### config.mk
export PLATFORM = ihp-sg13g2
export DESIGN_NAME = cricket_match_engine
export DESIGN_NICKNAME = d
export VERILOG_FILES = /design/src/rtl/cricket_match_engine.sv
export SDC_FILE = /design/constraint.sdc
export NUM_CORES = 1
export LEC_CHECK = 0
export BUFFER_PORTS_ARGS = -buffer_cell sg13g2_buf_2
export CELL_PAD_IN_SITES_DETAIL_PLACEMENT = 1
export CELL_PAD_IN_SITES_GLOBAL_PLACEMENT = 2
export CORE_ASPECT_RATIO = 1.25
export CORE_MARGIN = 18
export CORE_UTILIZATION = 34
export DETAILED_ROUTE_END_ITERATION = 7
export PLACE_DENSITY_LB_ADDON = 0.05
export SYNTH_ARGS = -nofsm -noshare
export SYNTH_HDL_FRONTEND = slang
export SYNTH_SLANG_ARGS = --single-unit
### constraint.sdc
create_clock -name clk_fpga -period 2.42 [get_ports clk_fpga]
set_input_delay 0.363 -clock clk_fpga [delete_from_list [all_inputs] [get_ports clk_fpga]]
set_output_delay 0.363 -clock clk_fpga [all_outputs]
set_load 0.005 [all_outputs]
### src/rtl/cricket_match_engine.sv
// Two-innings cricket match engine driven by a free-running Galois LFSR.
// Tracks score, wickets, overs and innings, and decides win, loss or tie.
module cricket_match_engine #(
    parameter int             OVERS          = 20,
    parameter int             BALLS_PER_OVER = 6,
    parameter int             MAX_WICKETS    = 10,
    parameter int             RUN_W          = 9,
    parameter int             LFSR_W         = 8,
    parameter logic [LFSR_W-1:0] LFSR_TAPS   = 8'hB8,
    parameter logic [LFSR_W-1:0] LFSR_SEED   = 8'h01
) (
    input  logic             clk_fpga,
    input  logic             reset_n,
    input  logic             start,
    input  logic             delivery,
    input  logic             force_en,
    input  logic [3:0]       force_code,
    output logic [RUN_W-1:0] runs,
    output logic [3:0]       wickets,
    output logic [5:0]       overs_done,
    output logic [2:0]       ball_in_over,
    output logic             innings,
    output logic [RUN_W:0]   target,
    output logic [3:0]       last_outcome,
    output logic             outcome_valid,
    output logic             inningOver,
    output logic             gameOver,
    output logic [1:0]       winner
);

    typedef enum logic [2:0] {
        S_IDLE,
        S_INN1,
        S_BREAK,
        S_INN2,
        S_DONE
    } state_t;

    // A zero seed would lock the LFSR at zero forever.
    localparam logic [LFSR_W-1:0] SEED =
        (LFSR_SEED == '0) ? {{(LFSR_W-1){1'b0}}, 1'b1} : LFSR_SEED;

    localparam logic [3:0] CODE_WIDE   = 4'd13;
    localparam logic [3:0] CODE_NOBALL = 4'd14;
    localparam logic [3:0] CODE_WKT    = 4'd15;

    state_t            state;
    state_t            state_nxt;
    logic [LFSR_W-1:0] lfsr;
    logic [3:0]        code;
    logic [RUN_W:0]    add;
    logic [RUN_W:0]    sum;
    logic [RUN_W-1:0]  runs_nxt;
    logic [3:0]        wk_nxt;
    logic [2:0]        bio_nxt;
    logic [5:0]        overs_nxt;
    logic              take;
    logic              legal;
    logic              all_out;
    logic              overs_out;
    logic              inn_end;
    logic              chase;

    // Free-running Galois LFSR; steps on every clock in every state.
    always_ff @(posedge clk_fpga or negedge reset_n) begin
        if (!reset_n) begin
            lfsr <= SEED;
        end else if (lfsr[0]) begin
            lfsr <= (lfsr >> 1) ^ LFSR_TAPS;
        end else begin
            lfsr <= lfsr >> 1;
        end
    end

    // Decode the ball outcome and compute the post-ball score.
    always_comb begin
        code      = force_en ? force_code : lfsr[3:0];
        take      = delivery && (state == S_INN1 || state == S_INN2);
        legal     = (code != CODE_WIDE) && (code != CODE_NOBALL);
        add       = '0;
        unique case (code)
            4'd0, 4'd1, 4'd2:             add = '0;
            4'd3, 4'd4, 4'd5, 4'd6:       add = (RUN_W+1)'(1);
            4'd7, 4'd8, 4'd9:             add = (RUN_W+1)'(2);
            4'd10:                        add = (RUN_W+1)'(3);
            4'd11:                        add = (RUN_W+1)'(4);
            4'd12:                        add = (RUN_W+1)'(6);
            4'd13, 4'd14:                 add = (RUN_W+1)'(1);
            4'd15:                        add = '0;
        endcase
        sum       = {1'b0, runs} + add;
        runs_nxt  = sum[RUN_W] ? '1 : sum[RUN_W-1:0];
        wk_nxt    = wickets + {3'd0, code == CODE_WKT};
        bio_nxt   = ball_in_over;
        overs_nxt = overs_done;
        if (legal) begin
            if (ball_in_over == 3'(BALLS_PER_OVER - 1)) begin
                bio_nxt   = '0;
                overs_nxt = overs_done + 6'd1;
            end else begin
                bio_nxt   = ball_in_over + 3'd1;
            end
        end
        all_out   = (wk_nxt == 4'(MAX_WICKETS));
        overs_out = (overs_nxt == 6'(OVERS));
        inn_end   = all_out || overs_out;
        chase     = (state == S_INN2) && ({1'b0, runs_nxt} >= target);
    end

    // Match state register.
    always_ff @(posedge clk_fpga or negedge reset_n) begin
        if (!reset_n) begin
            state <= S_IDLE;
        end else begin
            state <= state_nxt;
        end
    end

    // Next-state sequencing and state-derived flags.
    always_comb begin
        state_nxt  = state;
        inningOver = 1'b0;
        gameOver   = 1'b0;
        unique case (state)
            S_IDLE: begin
                if (start) state_nxt = S_INN1;
            end
            S_INN1: begin
                if (take && inn_end) state_nxt = S_BREAK;
            end
            S_BREAK: begin
                inningOver = 1'b1;
                if (start) state_nxt = S_INN2;
            end
            S_INN2: begin
                if (take && (chase || inn_end)) state_nxt = S_DONE;
            end
            S_DONE: begin
                inningOver = 1'b1;
                gameOver   = 1'b1;
            end
            default: state_nxt = S_IDLE;
        endcase
    end

    // Scoreboard counters, target capture and result.
    always_ff @(posedge clk_fpga or negedge reset_n) begin
        if (!reset_n) begin
            runs          <= '0;
            wickets       <= '0;
            overs_done    <= '0;
            ball_in_over  <= '0;
            innings       <= 1'b0;
            target        <= '0;
            last_outcome  <= '0;
            outcome_valid <= 1'b0;
            winner        <= 2'b00;
        end else begin
            outcome_valid <= 1'b0;
            if (state == S_BREAK && start) begin
                runs         <= '0;
                wickets      <= '0;
                overs_done   <= '0;
                ball_in_over <= '0;
                innings      <= 1'b1;
            end else if (take) begin
                runs          <= runs_nxt;
                wickets       <= wk_nxt;
                overs_done    <= overs_nxt;
                ball_in_over  <= bio_nxt;
                last_outcome  <= code;
                outcome_valid <= 1'b1;
                if (state == S_INN1 && inn_end) begin
                    target <= {1'b0, runs_nxt} + (RUN_W+1)'(1);
                end
                if (state == S_INN2) begin
                    if (chase) begin
                        winner <= 2'b10;
                    end else if (inn_end) begin
                        // Team 2 can at most level the score without chasing.
                        winner <= ({1'b0, runs_nxt} == target - (RUN_W+1)'(1))
                                  ? 2'b11 : 2'b01;
                    end
                end
            end
        end
    end

endmodule

### ihp-sg13g2_excerpts/config.mk
# Excerpt of ihp-sg13g2/config.mk
# A value set with ?= is a default, which the design's own settings replace.
export DONT_USE_CELLS += \
sg13g2_lgcp_1 \
sg13g2_sighold \
sg13g2_slgcp_1 \
sg13g2_dfrbp_2
export IO_PLACER_V ?= Metal2
export IO_PLACER_H ?= Metal3
export MIN_ROUTING_LAYER    ?= Metal2
export MAX_ROUTING_LAYER    ?= Metal5
### ihp-sg13g2_excerpts/tech.lef
# Excerpt of ihp-sg13g2/lef/sg13g2_tech.lef
LAYER Metal2
  TYPE ROUTING ;
  DIRECTION VERTICAL ;
  PITCH 0.48 ;
  WIDTH 0.20 ;
END Metal2
LAYER Metal3
  TYPE ROUTING ;
  DIRECTION HORIZONTAL ;
  PITCH 0.42 ;
  WIDTH 0.20 ;
END Metal3
LAYER Metal4
  TYPE ROUTING ;
  DIRECTION VERTICAL ;
  PITCH 0.48 ;
  WIDTH 0.20 ;
END Metal4
LAYER Metal5
  TYPE ROUTING ;
  DIRECTION HORIZONTAL ;
  PITCH 0.42 ;
  WIDTH 0.20 ;
END Metal5
# Excerpt of ihp-sg13g2/lef/sg13g2_stdcell.lef
SITE CoreSite
  CLASS CORE ;
  SIZE 0.48 BY 3.78 ;
END CoreSite
### ihp-sg13g2_excerpts/setRC.tcl
# Excerpt of ihp-sg13g2/setRC.tcl
# Resistance in kohm and capacitance in pF, per um of wire. Final timing uses extracted values instead.
set_layer_rc -layer Metal2 -resistance 2.53519E-03 -capacitance 1.69121E-04
set_layer_rc -layer Metal3 -resistance 1.54329E-03 -capacitance 1.82832E-04
set_layer_rc -layer Metal4 -resistance 6.31424E-04 -capacitance 1.66454E-04
set_layer_rc -layer Metal5 -resistance 6.84051E-04 -capacitance 8.57431E-05
set_wire_rc -signal -resistance 2.07259E-03 -capacitance 1.73072E-04
set_wire_rc -clock -resistance 2.48603E-03 -capacitance 1.44812E-04
### ihp-sg13g2_excerpts/cells.lib
/* Parts of the Liberty data used for synthesis and timing (excerpt, values as in the source). It
   holds, for a selection of cell families, the type with the most total area after synthesis of the
   first run. It also covers part of the worst setup path after layout of the first run. Delay
   tables are given for some arcs of that path. Everything else is left out. */
/* ihp-sg13g2/lib/sg13g2_stdcell_typ_1p20V_25C.lib */
library (sg13g2_stdcell_typ_1p20V_25C) {
  delay_model : table_lookup;
  capacitive_load_unit (1,pf);
  leakage_power_unit : "1pW";
  time_unit : "1ns";
  voltage_unit : "1V";
  input_threshold_pct_fall : 50;
  input_threshold_pct_rise : 50;
  nom_temperature : 25;
  nom_voltage : 1.2;
  output_threshold_pct_fall : 50;
  output_threshold_pct_rise : 50;
  slew_lower_threshold_pct_fall : 20;
  slew_lower_threshold_pct_rise : 20;
  slew_upper_threshold_pct_fall : 80;
  slew_upper_threshold_pct_rise : 80;
  operating_conditions (sg13g2_stdcell_typ_1p20V_25C) {
    process : 1;
    temperature : 25;
    voltage : 1.2;
  }
  lu_table_template (TIMING_DELAY_7x7ds1) {
    variable_1 : input_net_transition;
    variable_2 : total_output_net_capacitance;
  }
  cell (sg13g2_a21oi_1) {
    area : 9.072;
    cell_leakage_power : 114.477;
    pin (Y) {
      direction : "output";
      function : "!((A1*A2)+B1)";
      max_capacitance : 0.3;
    }
    pin (A1) {
      direction : "input";
      capacitance : 0.00301392;
      rise_capacitance : 0.00298592;
      fall_capacitance : 0.00304192;
    }
    pin (A2) {
      direction : "input";
      capacitance : 0.00304949;
      rise_capacitance : 0.00309582;
      fall_capacitance : 0.00300316;
    }
    pin (B1) {
      direction : "input";
      capacitance : 0.00287829;
      rise_capacitance : 0.0029488;
      fall_capacitance : 0.00280779;
    }
  }
  cell (sg13g2_buf_16) {
    area : 45.36;
    pin (X) {
      direction : "output";
      function : "A";
      max_capacitance : 4.8;
      timing () {
        related_pin : "A";
        timing_sense : positive_unate;
        timing_type : combinational;
        cell_rise (TIMING_DELAY_7x7ds1) {
          index_1 ("0.0186, 0.0966, 0.174, 0.3294, 0.6408, 1.263, 2.5074");
          index_2 ("0.001, 0.3744, 0.624, 1.0368, 1.728, 2.88, 4.8");
          values ( \
            "0.0559696, 0.129942, 0.174003, 0.246122, 0.366899, 0.567565, 0.901839", \
            "0.09361, 0.168776, 0.212744, 0.284899, 0.405533, 0.606663, 0.940961", \
            "0.118026, 0.195208, 0.238981, 0.311206, 0.431669, 0.632459, 0.966917", \
            "0.153532, 0.234971, 0.278392, 0.350112, 0.470125, 0.670778, 1.00496", \
            "0.20233, 0.294003, 0.336776, 0.408536, 0.527923, 0.72739, 1.06152", \
            "0.267844, 0.375442, 0.419163, 0.490642, 0.60992, 0.808407, 1.14129", \
            "0.357741, 0.487835, 0.534002, 0.609052, 0.728364, 0.926306, 1.25873" \
          );
        }
      }
    }
    pin (A) {
      direction : "input";
      capacitance : 0.0170499;
      rise_capacitance : 0.0173358;
      fall_capacitance : 0.016764;
    }
  }
  cell (sg13g2_dfrbpq_1) {
    area : 48.9888;
    cell_leakage_power : 510.516;
    pin (Q) {
      direction : "output";
      function : "IQ";
      max_capacitance : 0.3;
    }
    pin (CLK) {
      direction : "input";
      capacitance : 0.00276968;
      rise_capacitance : 0.00296935;
      fall_capacitance : 0.00253673;
    }
    pin (D) {
      direction : "input";
      capacitance : 0.00141962;
      rise_capacitance : 0.00140953;
      fall_capacitance : 0.00142972;
    }
    pin (RESET_B) {
      direction : "input";
      capacitance : 0.00508666;
      rise_capacitance : 0.00509659;
      fall_capacitance : 0.00507838;
    }
    ff (IQ,IQN) {
      clear : "RESET_B'";
      clocked_on : "CLK";
      next_state : "D";
    }
  }
  cell (sg13g2_nand2_1) {
    area : 7.2576;
    cell_leakage_power : 81.2456;
    pin (Y) {
      direction : "output";
      function : "!(A*B)";
      max_capacitance : 0.3;
    }
    pin (A) {
      direction : "input";
      capacitance : 0.00288593;
      rise_capacitance : 0.00292764;
      fall_capacitance : 0.00284422;
    }
    pin (B) {
      direction : "input";
      capacitance : 0.00297812;
      rise_capacitance : 0.00309603;
      fall_capacitance : 0.0028602;
    }
  }
  cell (sg13g2_o21ai_1) {
    area : 9.072;
    cell_leakage_power : 126.64;
    pin (Y) {
      direction : "output";
      function : "!((A1+A2)*B1)";
      max_capacitance : 0.3;
      timing () {
        related_pin : "A2";
        timing_sense : negative_unate;
        timing_type : combinational;
        cell_rise (TIMING_DELAY_7x7ds1) {
          index_1 ("0.0186, 0.0966, 0.174, 0.3294, 0.6408, 1.263, 2.5074");
          index_2 ("0.001, 0.0234, 0.039, 0.0648, 0.108, 0.18, 0.3");
          values ( \
            "0.0584838, 0.216364, 0.323736, 0.501108, 0.797254, 1.29094, 2.11355", \
            "0.0878974, 0.251992, 0.359716, 0.537206, 0.834034, 1.32767, 2.1505", \
            "0.108542, 0.286795, 0.394957, 0.572486, 0.869307, 1.3633, 2.186", \
            "0.138326, 0.351492, 0.466028, 0.646014, 0.942668, 1.43697, 2.25916", \
            "0.182284, 0.454787, 0.590403, 0.787454, 1.09313, 1.58775, 2.4096", \
            "0.246029, 0.602823, 0.773941, 1.01491, 1.36082, 1.8818, 2.7062", \
            "0.341258, 0.812032, 1.03885, 1.34698, 1.78162, 2.39048, 3.28783" \
          );
        }
      }
    }
    pin (A1) {
      direction : "input";
      capacitance : 0.00337155;
      rise_capacitance : 0.00346418;
      fall_capacitance : 0.00327892;
    }
    pin (A2) {
      direction : "input";
      capacitance : 0.0033406;
      rise_capacitance : 0.00352754;
      fall_capacitance : 0.00315366;
    }
    pin (B1) {
      direction : "input";
      capacitance : 0.00320963;
      rise_capacitance : 0.00329962;
      fall_capacitance : 0.00311964;
    }
  }
}
# Word level (Yosys, flattened, before mapping)
# Memories as Yosys holds them, arrays and structs flattened.
# Cells that the tools add are included.
# word_totals
regBits	51
latchBits	0
ram_bits	0
rom_bits	48
input_bits	9
word_cells	84
memories	1
# memory_table
memory	words	word_bits	rd	rd_ports_with_merged_regs	wr	line	text
(name not given)	16	3	1	0	0	81	unique case (code)
# classes
n_addsub	6
multipliers	0
div	0
n_lt_le_gt_ge	1
eq_ne	15
n_shift	0
n_mux	27
n_bitwise	3
reduce_logical	20
# op_table
operator	count
two-way mux 9 bit	3
two-way mux 3 bit	8
two-way mux 6 bit	4
case mux 3 bit (5 select lines)	1
two-way mux 4 bit	3
adder 9 x 1 -> 10 bit, second input constant	1
adder 9 x 10 -> 10 bit	1
equality test 9 x 10 -> 1 bit	1
greater-or-equal comparator 9 x 10 -> 1 bit	1
subtractor 10 x 1 -> 10 bit, second input constant	1
equality test 4 bit, second input constant	2
two-way mux 8 bit	1
!= test 4 bit, second input constant	2
logical AND 1 bit	7
adder 6 x 1 -> 6 bit, second input constant	1
equality test 3 x 2 -> 1 bit, second input constant	2
equality test 3 bit, second input constant	2
equality test 6 x 5 -> 1 bit, second input constant	1
two-way mux 2 bit	3
!= test 2 bit, second input constant	3
nonzero test 2 bit	3
AND reduction 5 bit	1
adder 4 x 1 -> 4 bit	1
two-way mux 1 bit	4
other kinds (11)	15

# Logic depth before layout (Yosys ltp)
# Gate-level depths: netlist of the first run.
# depth
word_depth	10
depth_mapped	18
ltp_nobuf	12

# Worst setup path before layout of the first run
# No wires, ideal clock.
# synth_timing
path_type	input-to-reg
start	input port force_en
end	register winner[1]
setup_time_ns	0.139
t_arrival_ns	2.247
slack_ns	0.034
stages	15
cell_sequence	buf_16 -> mux2_1 -> buf_4 -> a221oi_1 -> and4_1 -> buf_8 -> nor3_1 -> a21o_1 -> nor4_2 -> xnor2_1 -> nor4_1 -> a21o_2 -> a21oi_1 -> and2_1 -> a221oi_1
# synth_via
elab_chain_len	8
word_cells_on_any_way	21
classes_between	add/sub (2); order compare (1); eq/ne (6); mux (6); reduce/logical (5); memory (1)
# synth_rtl
item	line	text
from (decl)	16	input logic force_en,
two-way mux 4 bit (*)	77	code = force_en ? force_code : lfsr[3:0];
memory (16 x 3 bit) / != test 4 bit (equally long branches)	n/a	
adder 9 x 10 -> 10 bit / logical AND 1 bit (equally long branches)	91, 79	
two-way mux 9 bit / two-way mux 6 bit (equally long branches)	92, 96	
greater-or-equal comparator 9 x 10 -> 1 bit, or another cell as far along	107	chase = (state == S_INN2) && ({1'b0, runs_nxt} >= target);
logical AND 1 bit, or another cell as far along	107	
nonzero test 2 bit (no source line) / two-way mux 2 bit (equally long branches)	n/a	
AND reduction 4 bit (no source line) / two-way mux 2 bit (equally long branches)	n/a	
to (signal assigned)	181	winner <= ({1'b0, runs_nxt} == target - (RUN_W+1)'(1))
to (decl)	28	output logic [1:0] winner
# Every way passes the cells marked *; elsewhere a longest branch is shown, timed or not. The select of a mux whose other input is x is not followed.
# A chain may end at the register's enable or synchronous reset.

# Worst setup path in the final report of the first run
# layout_timing
start	input port force_en
end	register state[2]
# layout_via
elab_chain_len	10
word_cells_on_any_way	21
classes_between	add/sub (2); order compare (1); eq/ne (7); mux (3); reduce/logical (7); memory (1)
# layout_rtl
item	line	text
two-way mux 4 bit (*)	77	
memory (16 x 3 bit) / != test 4 bit (equally long branches)	n/a	
adder 9 x 10 -> 10 bit / logical AND 1 bit (equally long branches)	91, 79	
two-way mux 9 bit / two-way mux 6 bit (equally long branches)	92, 96	
greater-or-equal comparator 9 x 10 -> 1 bit / equality test 6 x 5 -> 1 bit (equally long branches)	107, 105	
logical AND 1 bit / logical OR 1 bit (equally long branches)	107, 106	
logical OR 1 bit	136	if (take && (chase || inn_end)) state_nxt = S_DONE;
logical AND 1 bit	136	
!= test 2 x 1 -> 1 bit (no source line)	n/a	
AND reduction 5 bit (no source line) (*)	n/a	
to (signal assigned)	115	state <= state_nxt;
to (decl)	47	state_t state;
# Every way passes the cells marked *; elsewhere a longest branch is shown, timed or not.

# Cells and area after synthesis of the first run, for the excerpt's cell types
# synth_cells_by_type
lib_cell	count	total_area_um2
dfrbpq_1	51	2498.4
o21ai_1	60	544.3
nand2_1	39	283.0
a21oi_1	31	281.2
buf_16	1	45.4
types not in the excerpt (30)	283	2935.2
all cells	465	6587.6

# Cell delays on the worst setup path of the routed design of the first run
# Extracted parasitics: loads include the wires, and delays are computed at the effective capacitance, not at the whole load.
# layout_launch
path_type	input-to-reg
input_arrival_ns	0.3630
# layout_arcs
lib_cell	pins	edge_in_out	wire_delay_in_ns	input_slew_ns	fanout	load_pF	arc_delay_ns	out_arrival_ns
buf_16	A to X	rise to rise	0.0003	0.0006	6	0.0303	0.0530	0.4162
mux2_2	S to X	rise to fall	0.0002	0.0204	3	0.0183	0.1903	0.6068
buf_8	A to X	fall to fall	0.0002	0.0578	4	0.0168	0.0873	0.6942
a221oi_1	C1 to Y	fall to rise	0.0002	0.0230	2	0.0123	0.1466	0.8411
nor2_1	A to Y	rise to fall	0.0002	0.2138	2	0.0154	0.1360	0.9773
a221oi_1	B2 to Y	fall to rise	0.0003	0.0958	1	0.0066	0.1858	1.1634
buf_2	A to X	rise to rise	0.0001	0.1494	3	0.0213	0.1418	1.3053
buf_1	A to X	rise to rise	0.0003	0.0568	1	0.0046	0.0766	1.3822
o21ai_1	A1 to Y	rise to fall	0.0000	0.0296	2	0.0090	0.0843	1.4665
nand3_1	A to Y	fall to rise	0.0001	0.0750	3	0.0143	0.0888	1.5555
buf_2	A to X	rise to rise	0.0002	0.0941	2	0.0102	0.1065	1.6622
nand4_1	B to Y	rise to fall	0.0001	0.0346	1	0.0051	0.1091	1.7713
buf_2	A to X	fall to fall	0.0000	0.1039	2	0.0218	0.1279	1.8993
a21oi_1	A2 to Y	fall to rise	0.0007	0.0471	1	0.0073	0.1030	2.0030
a21oi_2	B1 to Y	rise to fall	0.0000	0.1010	2	0.0067	0.0502	2.0532
buf_1	A to X	fall to fall	0.0001	0.0457	1	0.0106	0.0878	2.1411
nor3_2	B to Y	fall to rise	0.0002	0.0418	2	0.0096	0.1108	2.2520
o21ai_1	A1 to Y	rise to fall	0.0001	0.0947	2	0.0102	0.1150	2.3671
o21ai_1	A2 to Y	fall to rise	0.0001	0.0815	1	0.0066	0.1227	2.4899
# layout_capture
t_arrival_ns	2.4900
required_ns	2.4652
slack_ns	-0.0248

==> run summary, run 1 <==
Yosys reg bits: 51
initial antenna violation count: 0
top sig layer: Metal4
Setup CP Type: in2reg
TritonCTS Buffers: 9
first-pass GRT wire length: 26390 um
DRT antenna net count: 0
Fmax: 409.0 MHz
Hold Path Stages: 0
Final Net Count: 639
worst clock skew: 6.436 ps
layout cell share with drive strength beyond 1: 19.75%
DR vias/cell: 6.038
power per cell area: 367.9 mW/mm^2
CTS root buf: buf_8
r2r setup slk: 60 ps
Mapped Nets: 474
crit end category: flop
H-tree levels: 3
drt drc: 0
critical register-to-register path startpoint: lfsr[1]
DR pass1 iterations: 4
Final setup viols: 2
Synth-to-Final Area Change: 25.01%
DRT iter0 DRCs: 213
CP top delay family: compound AO/OA/AOI/OAI gates
worst path required time: 2470 ps
crit path time final: 2445 ps
Clock transition at path regs: 30 ps
clock sink count: 51
Setup Total Neg Slack: -47.12 ps
Cell Chain, Critical Path: buf_16, mux2_2, buf_8, a221oi_1, nor2_1, a221oi_1, buf_2, buf_1, o21ai_1, nand3_1, buf_2, nand4_1, buf_2, a21oi_1, a21oi_2, buf_1, nor3_2, o21ai_1, o21ai_1
Hold Path Origin: lfsr[7]
die area: 0.03076 mm^2
Power Total: 3.030 mW
max-fanout violation count: 0
vias in the first global route: 3944
r2r worst-path depth: 18
cell count after synthesis: 465
Post-DP Area: 0.007628 mm^2
Final Util: 43.98%
core region area: 0.01872 mm^2
Final Hold Fails: 0
largest net degree at the start of global routing: 9
Clock Latency Late Sink: 190 ps
worst rel slew slack: 85.75%
Final Max Tran Viols: 0
status: complete, but fails checks
crit path buf inv count: 7
Final WS setup: -24.77 ps
final instance area: 0.008236 mm^2
RSZ-0062 raised after global routing: true
n_taps: 0
Hold Path Sink: lfsr[6]
leakage: 632.3 nW
quantity of I/O buffers inserted on ports: 50
worst-path fanout max: 6
initial core utilization: 35.18%
routed wl Metal3: 6913 um
Die W: 160.5 um
DRT Metal2 WL: 9913 um
crit share post-route: 101.0%
worst vdd ir: 6102 uV
crit-path max cell delay: 190 ps
actual slew at the worst max-slew pin: 357.2 ps
deepest clock path buffer count: 2
Netlist Area Pre-Place: 0.006588 mm^2
GRT Residual Overflow: 0
Post-CTS Hold Fix Bufs: 0
FF-to-FF End: state[2]
Vert. Die Dim: 191.6 um
final wirelength: 17020 um
hpwl dp: 13330 um
wire per inst: 26.89 um
CTS tree: built
Yosys cell types: 35
placed instance count: 598
nature of the critical path startpoint: input port
standard-cell rows: 40
vias: 3822
sequential share of the synthesized area: 37.93%
Routability Congestion: 0.5069
Metal4 WL post-DR: 194 um
failing checks: setup timing
All-Layer GR Usage: 7.521%
maxcap violations: 0
Worst path slowest cell: mux2_2
worst hold path class: reg2reg
I/O pin cnt: 51
Main synth FF type: dfrbpq_1
Syn. warnings: 1
ANT cells: 0
CP Data Arrival Time: 2490 ps
final non-filler cell total: 633
synthesized area per cell: 14.17 um^2
==> where the power goes <==
| group | total, mW | internal [mW] | switching, mW |
|---|---|---|---|
| sequential | 1.38 | 1.30 | 0.0855 |
| combinational | 1.13 | 0.526 | 0.601 |
| clock | 0.518 | 0.280 | 0.237 |
| total | 3.03 | 2.10 | 0.924 |
==> cells in the final DEF, fill, tap and decap left out <==
| cell | count |
|---|---|
| xnor2_1 | 14 |
| buf_4 | 4 |
| and3_1 | 6 |
| buf_1 | 105 |
| buf_16 | 1 |
| nand3b_1 | 6 |
| or2_1 | 7 |
| nor4_2 | 5 |
| nand2b_2 | 2 |
| nor2_1 | 37 |
| inv_2 | 1 |
| nand4_1 | 7 |
| or3_1 | 4 |
| nor2b_1 | 4 |
| a21o_2 | 1 |
| nor3_2 | 5 |
| nand2_2 | 2 |
| and3_2 | 2 |
| dfrbpq_1 | 51 |
| xor2_1 | 7 |
| nor3_1 | 13 |
| nand2b_1 | 11 |
| inv_1 | 30 |
| nor4_1 | 2 |
| buf_2 | 77 |
| nand3_1 | 16 |
| and2_1 | 16 |
| buf_8 | 15 |
| mux2_1 | 12 |
| a22oi_1 | 12 |
| a221oi_1 | 13 |
| mux2_2 | 3 |
| nor2_2 | 2 |
| a21oi_1 | 27 |
| a21o_1 | 10 |
| a21oi_2 | 4 |
| o21ai_1 | 60 |
| and4_2 | 1 |
| nand2_1 | 38 |
==> worst max-delay path by stage <==
| stage | to | slack (ps) | startpoint | cells after the start |
|---|---|---|---|---|
| after floorplan | winner[1] | 30 | force_en | 15 |
| after global placement | winner[1] | -110 | force_en | 18 |
| after detailed placement | winner[1] | -230 | force_en | 17 |
| after CTS | state[1] | 3 | force_en | 17 |
| after global routing | state[2] | -150 | force_en | 19 |
| final | state[2] | -20 | force_en | 19 |
==> cell type report <==
class                      count  area [um^2]
clock buffer                   9        212.3
clock inverter                 5        27.22
fill                        1403        10490
inverter                      26        143.3
multi-input combinational    349         3649
sequential                    51         2498
timing repair buffer         193         1706
==> worst reg2reg max path: cells and delay by family, from the launching register on <==
family                 cells  stage delay [ps]
AO/OA/AOI/OAI              7              810
multiplexers               1              160
AND/OR/NAND/NOR            4              450
buffers and inverters      6              640
flip-flops                 1              180
==> per-stage QoR <==
stage / hold WS (ps) / setup slack, ps
global route: 213.3 / -152.0
floorplan: 183.6 / 33.99
global placement: 186.3 / -113.7
detailed placement: 190.0 / -226.9
finish: 202.7 / -24.77
CTS: 205.7 / 3.451
==> cell families after synthesis <==
family	Yosys count	share of synthesized area (%)
multiplexers	15	4.131
AND/OR/NAND/NOR	186	25.78
flip-flops	51	37.93
AO/OA/AOI/OAI	127	19.52
buffers and inverters	65	8.015
XOR/XNOR	21	4.627
==> sequential cells by signal, summed over array words and instances, names as in the netlist <==
register and flops:
wickets 4, runs 9, target 10, winner 2, lfsr 8, state 3
overs_done 6, ball_in_over 3, innings 1, outcome_valid 1, last_outcome 4
==> synthesized netlist by cell type, drive strengths merged, types with 13 or more instances <==
| cell type | number | area (um^2) |
|---|---|---|
| a221oi | 13 | 188.7 |
| mux2 | 15 | 272.2 |
| a21oi | 31 | 281.2 |
| and2 | 16 | 145.2 |
| buf | 39 | 384.7 |
| o21ai | 60 | 544.3 |
| dfrbpq | 51 | 2498 |
| nand2b | 13 | 117.9 |
| nand3 | 16 | 145.2 |
| nor3 | 18 | 192.3 |
| inv | 26 | 143.3 |
| xnor2 | 14 | 203.2 |
| nand2 | 40 | 293.9 |
| nor2 | 39 | 286.7 |
==> layer usage <==
| layer | global-route usage (%) | vias to the layer above |
|---|---|---|
| Metal1 | - | 1984 |
| Metal2 | 20.51 | 1798 |
| Metal3 | 10.82 | 40 |
| Metal4 | 0 | 0 |
| Metal5 | 0 | - |
==> what timing repair did <==
item                                   4_1_cts  5_1_grt
setup buffers                                1       20
endpoints found under the hold margin        0        0
resized for setup                            3       36
pin swaps                                    5       41
setup endpoints to repair                    4        9
No activity file was read; power rests on OpenSTA's default activity.
==> inputs of run 2 (changes only) <==
==> constraint.sdc (replaced) <==
create_clock -name clk_fpga -period 2.42 [get_ports clk_fpga]
set_input_delay 0.121 -clock clk_fpga [delete_from_list [all_inputs] [get_ports clk_fpga]]
set_output_delay 0.121 -clock clk_fpga [all_outputs]
set_load 0.005 [all_outputs]
==> run summary, run 2 (same netlist as run 1, synthesis figures left out) <==
status: finished clean
vias in the first global route: 3748
commonest non-fill, non-tap cells in the layout: o21ai_1 (60), buf_1 (60), buf_2 (58), dfrbpq_1 (51)
core region area: 0.01872 mm^2
maxcap violations: 0
worst clock skew: 6.223 ps
power per cell area: 378.2 mW/mm^2
CTS root buf: buf_8
max-fanout violation count: 0
crit path time final: 2285 ps
drt drc: 0
Clock Latency Late Sink: 180 ps
Top Registers: target (10), runs (9), lfsr (8)
r2r setup slk: 130 ps
Filler cells: 1397
ANT cells: 0
worst-path fanout max: 6
DRT antenna net count: 0
Fmax: 437.6 MHz
initial core utilization: 35.18%
die area: 0.03076 mm^2
switching share of power: 30.35%
DRT iter0 DRCs: 223
H-tree levels: 3
final non-filler cell total: 563
Final setup viols: 0
quantity of I/O buffers inserted on ports: 50
worst path required time: 2460 ps
largest net degree at the start of global routing: 9
Die W: 160.5 um
Setup CP Type: reg2reg
leakage: 678.3 nW
Worst path slowest cell: and3_2
Cell Chain, Critical Path: mux2_1, and3_2, mux2_1, a221oi_1, buf_2, buf_2, o21ai_1, mux2_1, xnor2_1, nor4_2, a21o_2, buf_1, nand2_2, nand3_1, a221oi_1
CTS tree: built
worst rel slew slack: 87.38%
placed instance count: 543
layout cell share with drive strength beyond 1: 15.99%
Worst path depth: 15
switching power: 866.0 uW
standard-cell rows: 40
worst vdd ir: 6639 uV
crit path buf inv count: 3
All-Layer GR Usage: 7.034%
first-pass GRT wire length: 24600 um
worst hold path class: in2reg
n_taps: 0
deepest clock path buffer count: 2
max FFs per register: 10
Metal4 WL post-DR: 309 um
sequential share of power: 48.8%
crit end category: flop
DR vias/cell: 6.348
nature of the critical path startpoint: flop
I/O pin cnt: 51
vias: 3574
Setup Total Neg Slack: 0 ps
Gate power share: 33.1%
clock sink count: 51
crit-path max cell delay: 210 ps
final wirelength: 15810 um
Final Hold Fails: 0
Int Power: 1.987 mW
Clock transition at path regs: 30 ps
actual slew at the worst max-slew pin: 316.5 ps
post-place setup slack: -32.36 ps
crit share post-route: 94.44%
Final Net Count: 569
TritonCTS Buffers: 9
CP most frequent cell: mux2_1
DRT Metal2 WL: 8822 um
Final Max Tran Viols: 0
Worst Setup EP: state[1]
wire per inst: 28.07 um
DR pass1 iterations: 4
Routability Congestion: 0.5065
r2r worst-path depth: 15
CP top delay family: multiplexers
GRT Residual Overflow: 0
Clock Power Share: 18.1%
critical register-to-register path startpoint: lfsr[1]
initial antenna violation count: 0
routed wl Metal3: 6674 um
Final WS setup: 134.6 ps
hpwl dp: 12620 um
WHS: 150.5 ps
FF-to-FF End: state[1]
RSZ-0062 raised after global routing: true
CP Data Arrival Time: 2330 ps
Top reg by flops: target
Final Util: 40.29%
CP startpoint: lfsr[1]
Synth-to-Final Area Change: 14.51%
Vert. Die Dim: 191.6 um
## run 2: cell types whose count changed in the layout (fill, tap and decap cells not counted), sizes merged
cell,before,now
buf,202,132
## run 2: repair_timing
action	4_1_cts	5_1_grt
setup buffers	0	6
resized for setup	0	12
hold buffers	0	0
setup endpoints to repair	0	10
## run 2: power by group through the flow
| stage | sequential (mW) | combinational, mW | clock [mW] |
|---|---|---|---|
| 2_1_floorplan | 1.36 | 0.641 | 0 |
| 3_3_place_gp | 1.40 | 0.928 | 0 |
| 3_5_place_dp | 1.41 | 0.936 | 0 |
| 4_1_cts | 1.40 | 0.942 | 0.541 |
| 5_1_grt | 1.41 | 1.06 | 0.570 |
| 6_report | 1.39 | 0.944 | 0.517 |
## run 2: layer usage
metal	share of wire, %	GRT usage, %
Metal2	56	18.73
Metal3	42	10.46
Metal4	2.0	0
Metal5	0	0
## run 2: through the flow
step	total power, mW	instance area [um^2]
2_1_floorplan	2.003	6588
3_3_place_gp	2.331	7209
3_5_place_dp	2.342	7209
4_1_cts	2.878	7448
5_1_grt	3.044	7544
6_report	2.853	7544
## run 2: worst min-delay path by stage
stage	startpoint	to	slack, ps	cells after the start
2_1_floorplan	lfsr[7]	lfsr[6]	180	0
3_3_place_gp	lfsr[7]	lfsr[6]	190	0
3_5_place_dp	lfsr[7]	lfsr[6]	180	0
4_1_cts	delivery	winner[1]	140	3
5_1_grt	delivery	winner[1]	150	3
6_report	delivery	winner[1]	150	3
## run 2: worst register-to-register path: cells and delay by family, from the launching register on
kind                   cells  stage delay (ps)
AO/OA/AOI/OAI              4              520
XOR/XNOR                   1              140
buffers and inverters      3              330
flip-flops                 1              190
multiplexers               3              550
AND/OR/NAND/NOR            4              430
## run 2: layout make-up
cell class	count	area (um^2)	area share (%)
clock buffers	9	212.3	2.814
clock inverters	5	27.22	0.3608
inverters	26	143.3	1.900
multi-input cells	349	3602	47.74
flip-flops and latches	51	2498	33.12
repair buffers	123	1061	14.07
==> inputs of run 3 (changes only) <==
--- a/config.mk
+++ b/config.mk
@@ -13,6 +13,7 @@
 export CORE_UTILIZATION = 34
 export DETAILED_ROUTE_END_ITERATION = 7
 export PLACE_DENSITY_LB_ADDON = 0.05
+export SETUP_SLACK_MARGIN = 0.2
 export SYNTH_ARGS = -nofsm -noshare
 export SYNTH_HDL_FRONTEND = slang
 export SYNTH_SLANG_ARGS = --single-unit
==> run summary, run 3 (same netlist as run 1, synthesis figures left out) <==
All-Layer GR Usage: 7.192%
quantity of I/O buffers inserted on ports: 50
standard-cell rows: 40
actual slew at the worst max-slew pin: 315.8 ps
Post-DP Area: 0.007209 mm^2
Vert. Die Dim: 191.6 um
Setup CP Type: reg2reg
CP Data Arrival Time: 2300 ps
Top reg by flops: target
max FFs per register: 10
TritonCTS Buffers: 9
DRT antenna net count: 0
nature of the critical path startpoint: flop
DRT iter0 DRCs: 224
H-tree levels: 3
deepest clock path buffer count: 2
I/O pin cnt: 51
vias: 3705
max-fanout violation count: 0
worst vdd ir: 5781 uV
largest net degree at the start of global routing: 9
Final Hold Fails: 0
Routability Congestion: 0.5065
Fmax: 441.7 MHz
final wirelength: 16400 um
first-pass GRT wire length: 25240 um
final non-filler cell total: 599
status: finished clean
core region area: 0.01872 mm^2
Final setup viols: 0
ANT cells: 0
Final Net Count: 605
worst clock skew: 4.949 ps
Top Registers: target (10), runs (9), lfsr (8)
die area: 0.03076 mm^2
hpwl dp: 12620 um
placed instance count: 543
DR pass1 iterations: 4
Synth-to-Final Area Change: 20.41%
Clock Latency Late Sink: 180 ps
crit share post-route: 93.54%
Final Max Tran Viols: 0
vias in the first global route: 3851
WHS: 151.0 ps
power per cell area: 371.6 mW/mm^2
crit-path max cell delay: 190 ps
drt drc: 0
commonest non-fill, non-tap cells in the layout: buf_1 (83), buf_2 (67), o21ai_1 (60), dfrbpq_1 (49), nand2_1 (38)
Worst path slowest cell: nand3_1
maxcap violations: 0
worst hold path class: in2reg
post-place setup slack: -32.36 ps
Setup Total Neg Slack: 0 ps
wire per inst: 27.37 um
Filler cells: 1388
worst rel slew slack: 87.41%
clock sink count: 51
final instance area: 0.007933 mm^2
n_taps: 0
Cell Chain, Critical Path: mux2_2, buf_8, a221oi_1, buf_2, buf_1, a21oi_2, a22oi_1, a21o_1, nand3_1, and2_1, nor4_1, buf_2, a21o_2, a21oi_1, and2_1, a221oi_1
worst path required time: 2460 ps
GRT Residual Overflow: 0
initial core utilization: 35.18%
Die W: 160.5 um
DR vias/cell: 6.185
crit end category: flop
worst-path fanout max: 5
initial antenna violation count: 0
CTS tree: built
Clock transition at path regs: 30 ps
RSZ-0062 raised after global routing: true
Final WS setup: 156.2 ps
commonest non-fill, non-tap cell in the layout: buf_1
leakage: 656.9 nW
CTS root buf: buf_8
layout cell share with drive strength beyond 1: 20.03%
crit path time final: 2264 ps
[run 3: timing repair]
action / in CTS / in global routing
hold buffers: 0 / 0
setup endpoints to repair: 11 / 15
hold endpoints to repair: 0 / 0
setup buffers: 20 / 22
gates cloned: 0 / 0
resized for setup: 11 / 32
pin swaps: 10 / 41
[run 3: metrics by stage]
step,util [%],total power [mW]
floorplan,-,2.003
global placement,38.50,2.331
detailed placement,38.50,2.342
CTS,40.80,2.912
global route,42.36,3.144
finish,42.36,2.948
[run 3: cell type report]
cell class	instances	area, um^2	share of cell area (%)
Clock inverter	5	27.22	0.3431
Timing Repair Buffer	159	1395	17.59
Sequential cell	51	2502	31.54
Multi-Input combinational cell	349	3652	46.04
Inverter	26	143.3	1.807
Clock buffer	9	212.3	2.676
[run 3: metal layers]
| layer | routed length, um | global-route usage (%) | vias to the layer above |
|---|---|---|---|
| Metal2 | 9298 | 19.22 | 1732 |
| Metal1 | - | - | 1917 |
| Metal3 | 6765 | 10.64 | 54 |
| Metal5 | 41 | 0 | - |
| Metal4 | 290 | 0 | 2 |
[run 3: power breakdown]
| part | switching, mW | internal, mW |
|---|---|---|
| clock | 0.233 | 0.280 |
| sequential | 0.0926 | 1.30 |
| combinational | 0.572 | 0.469 |
[run 3: path summary, 6_finish.rpt]
| kind | startpoint | to | slack, ps | depth (start not counted) |
|---|---|---|---|---|
| max | lfsr[1] | winner[1] | 160 | 16 |
| min reg2reg | lfsr[7] | lfsr[6] | 190 | 0 |
| max reg2reg | lfsr[1] | winner[1] | 160 | 16 |
| min in group asynchronous | reset_n | overs_done[2] | 200 | 1 |
| min | delivery | winner[1] | 150 | 3 |
| max in group asynchronous | reset_n | lfsr[2] | 1660 | 3 |
[run 3: worst max-delay path: cells and delay by family (launching register included)]
family          cells  cell delay [ps]
compound gates      7              770
buf+inv             4              430
flops               1              180
mux                 1              170
simple gates        4              570
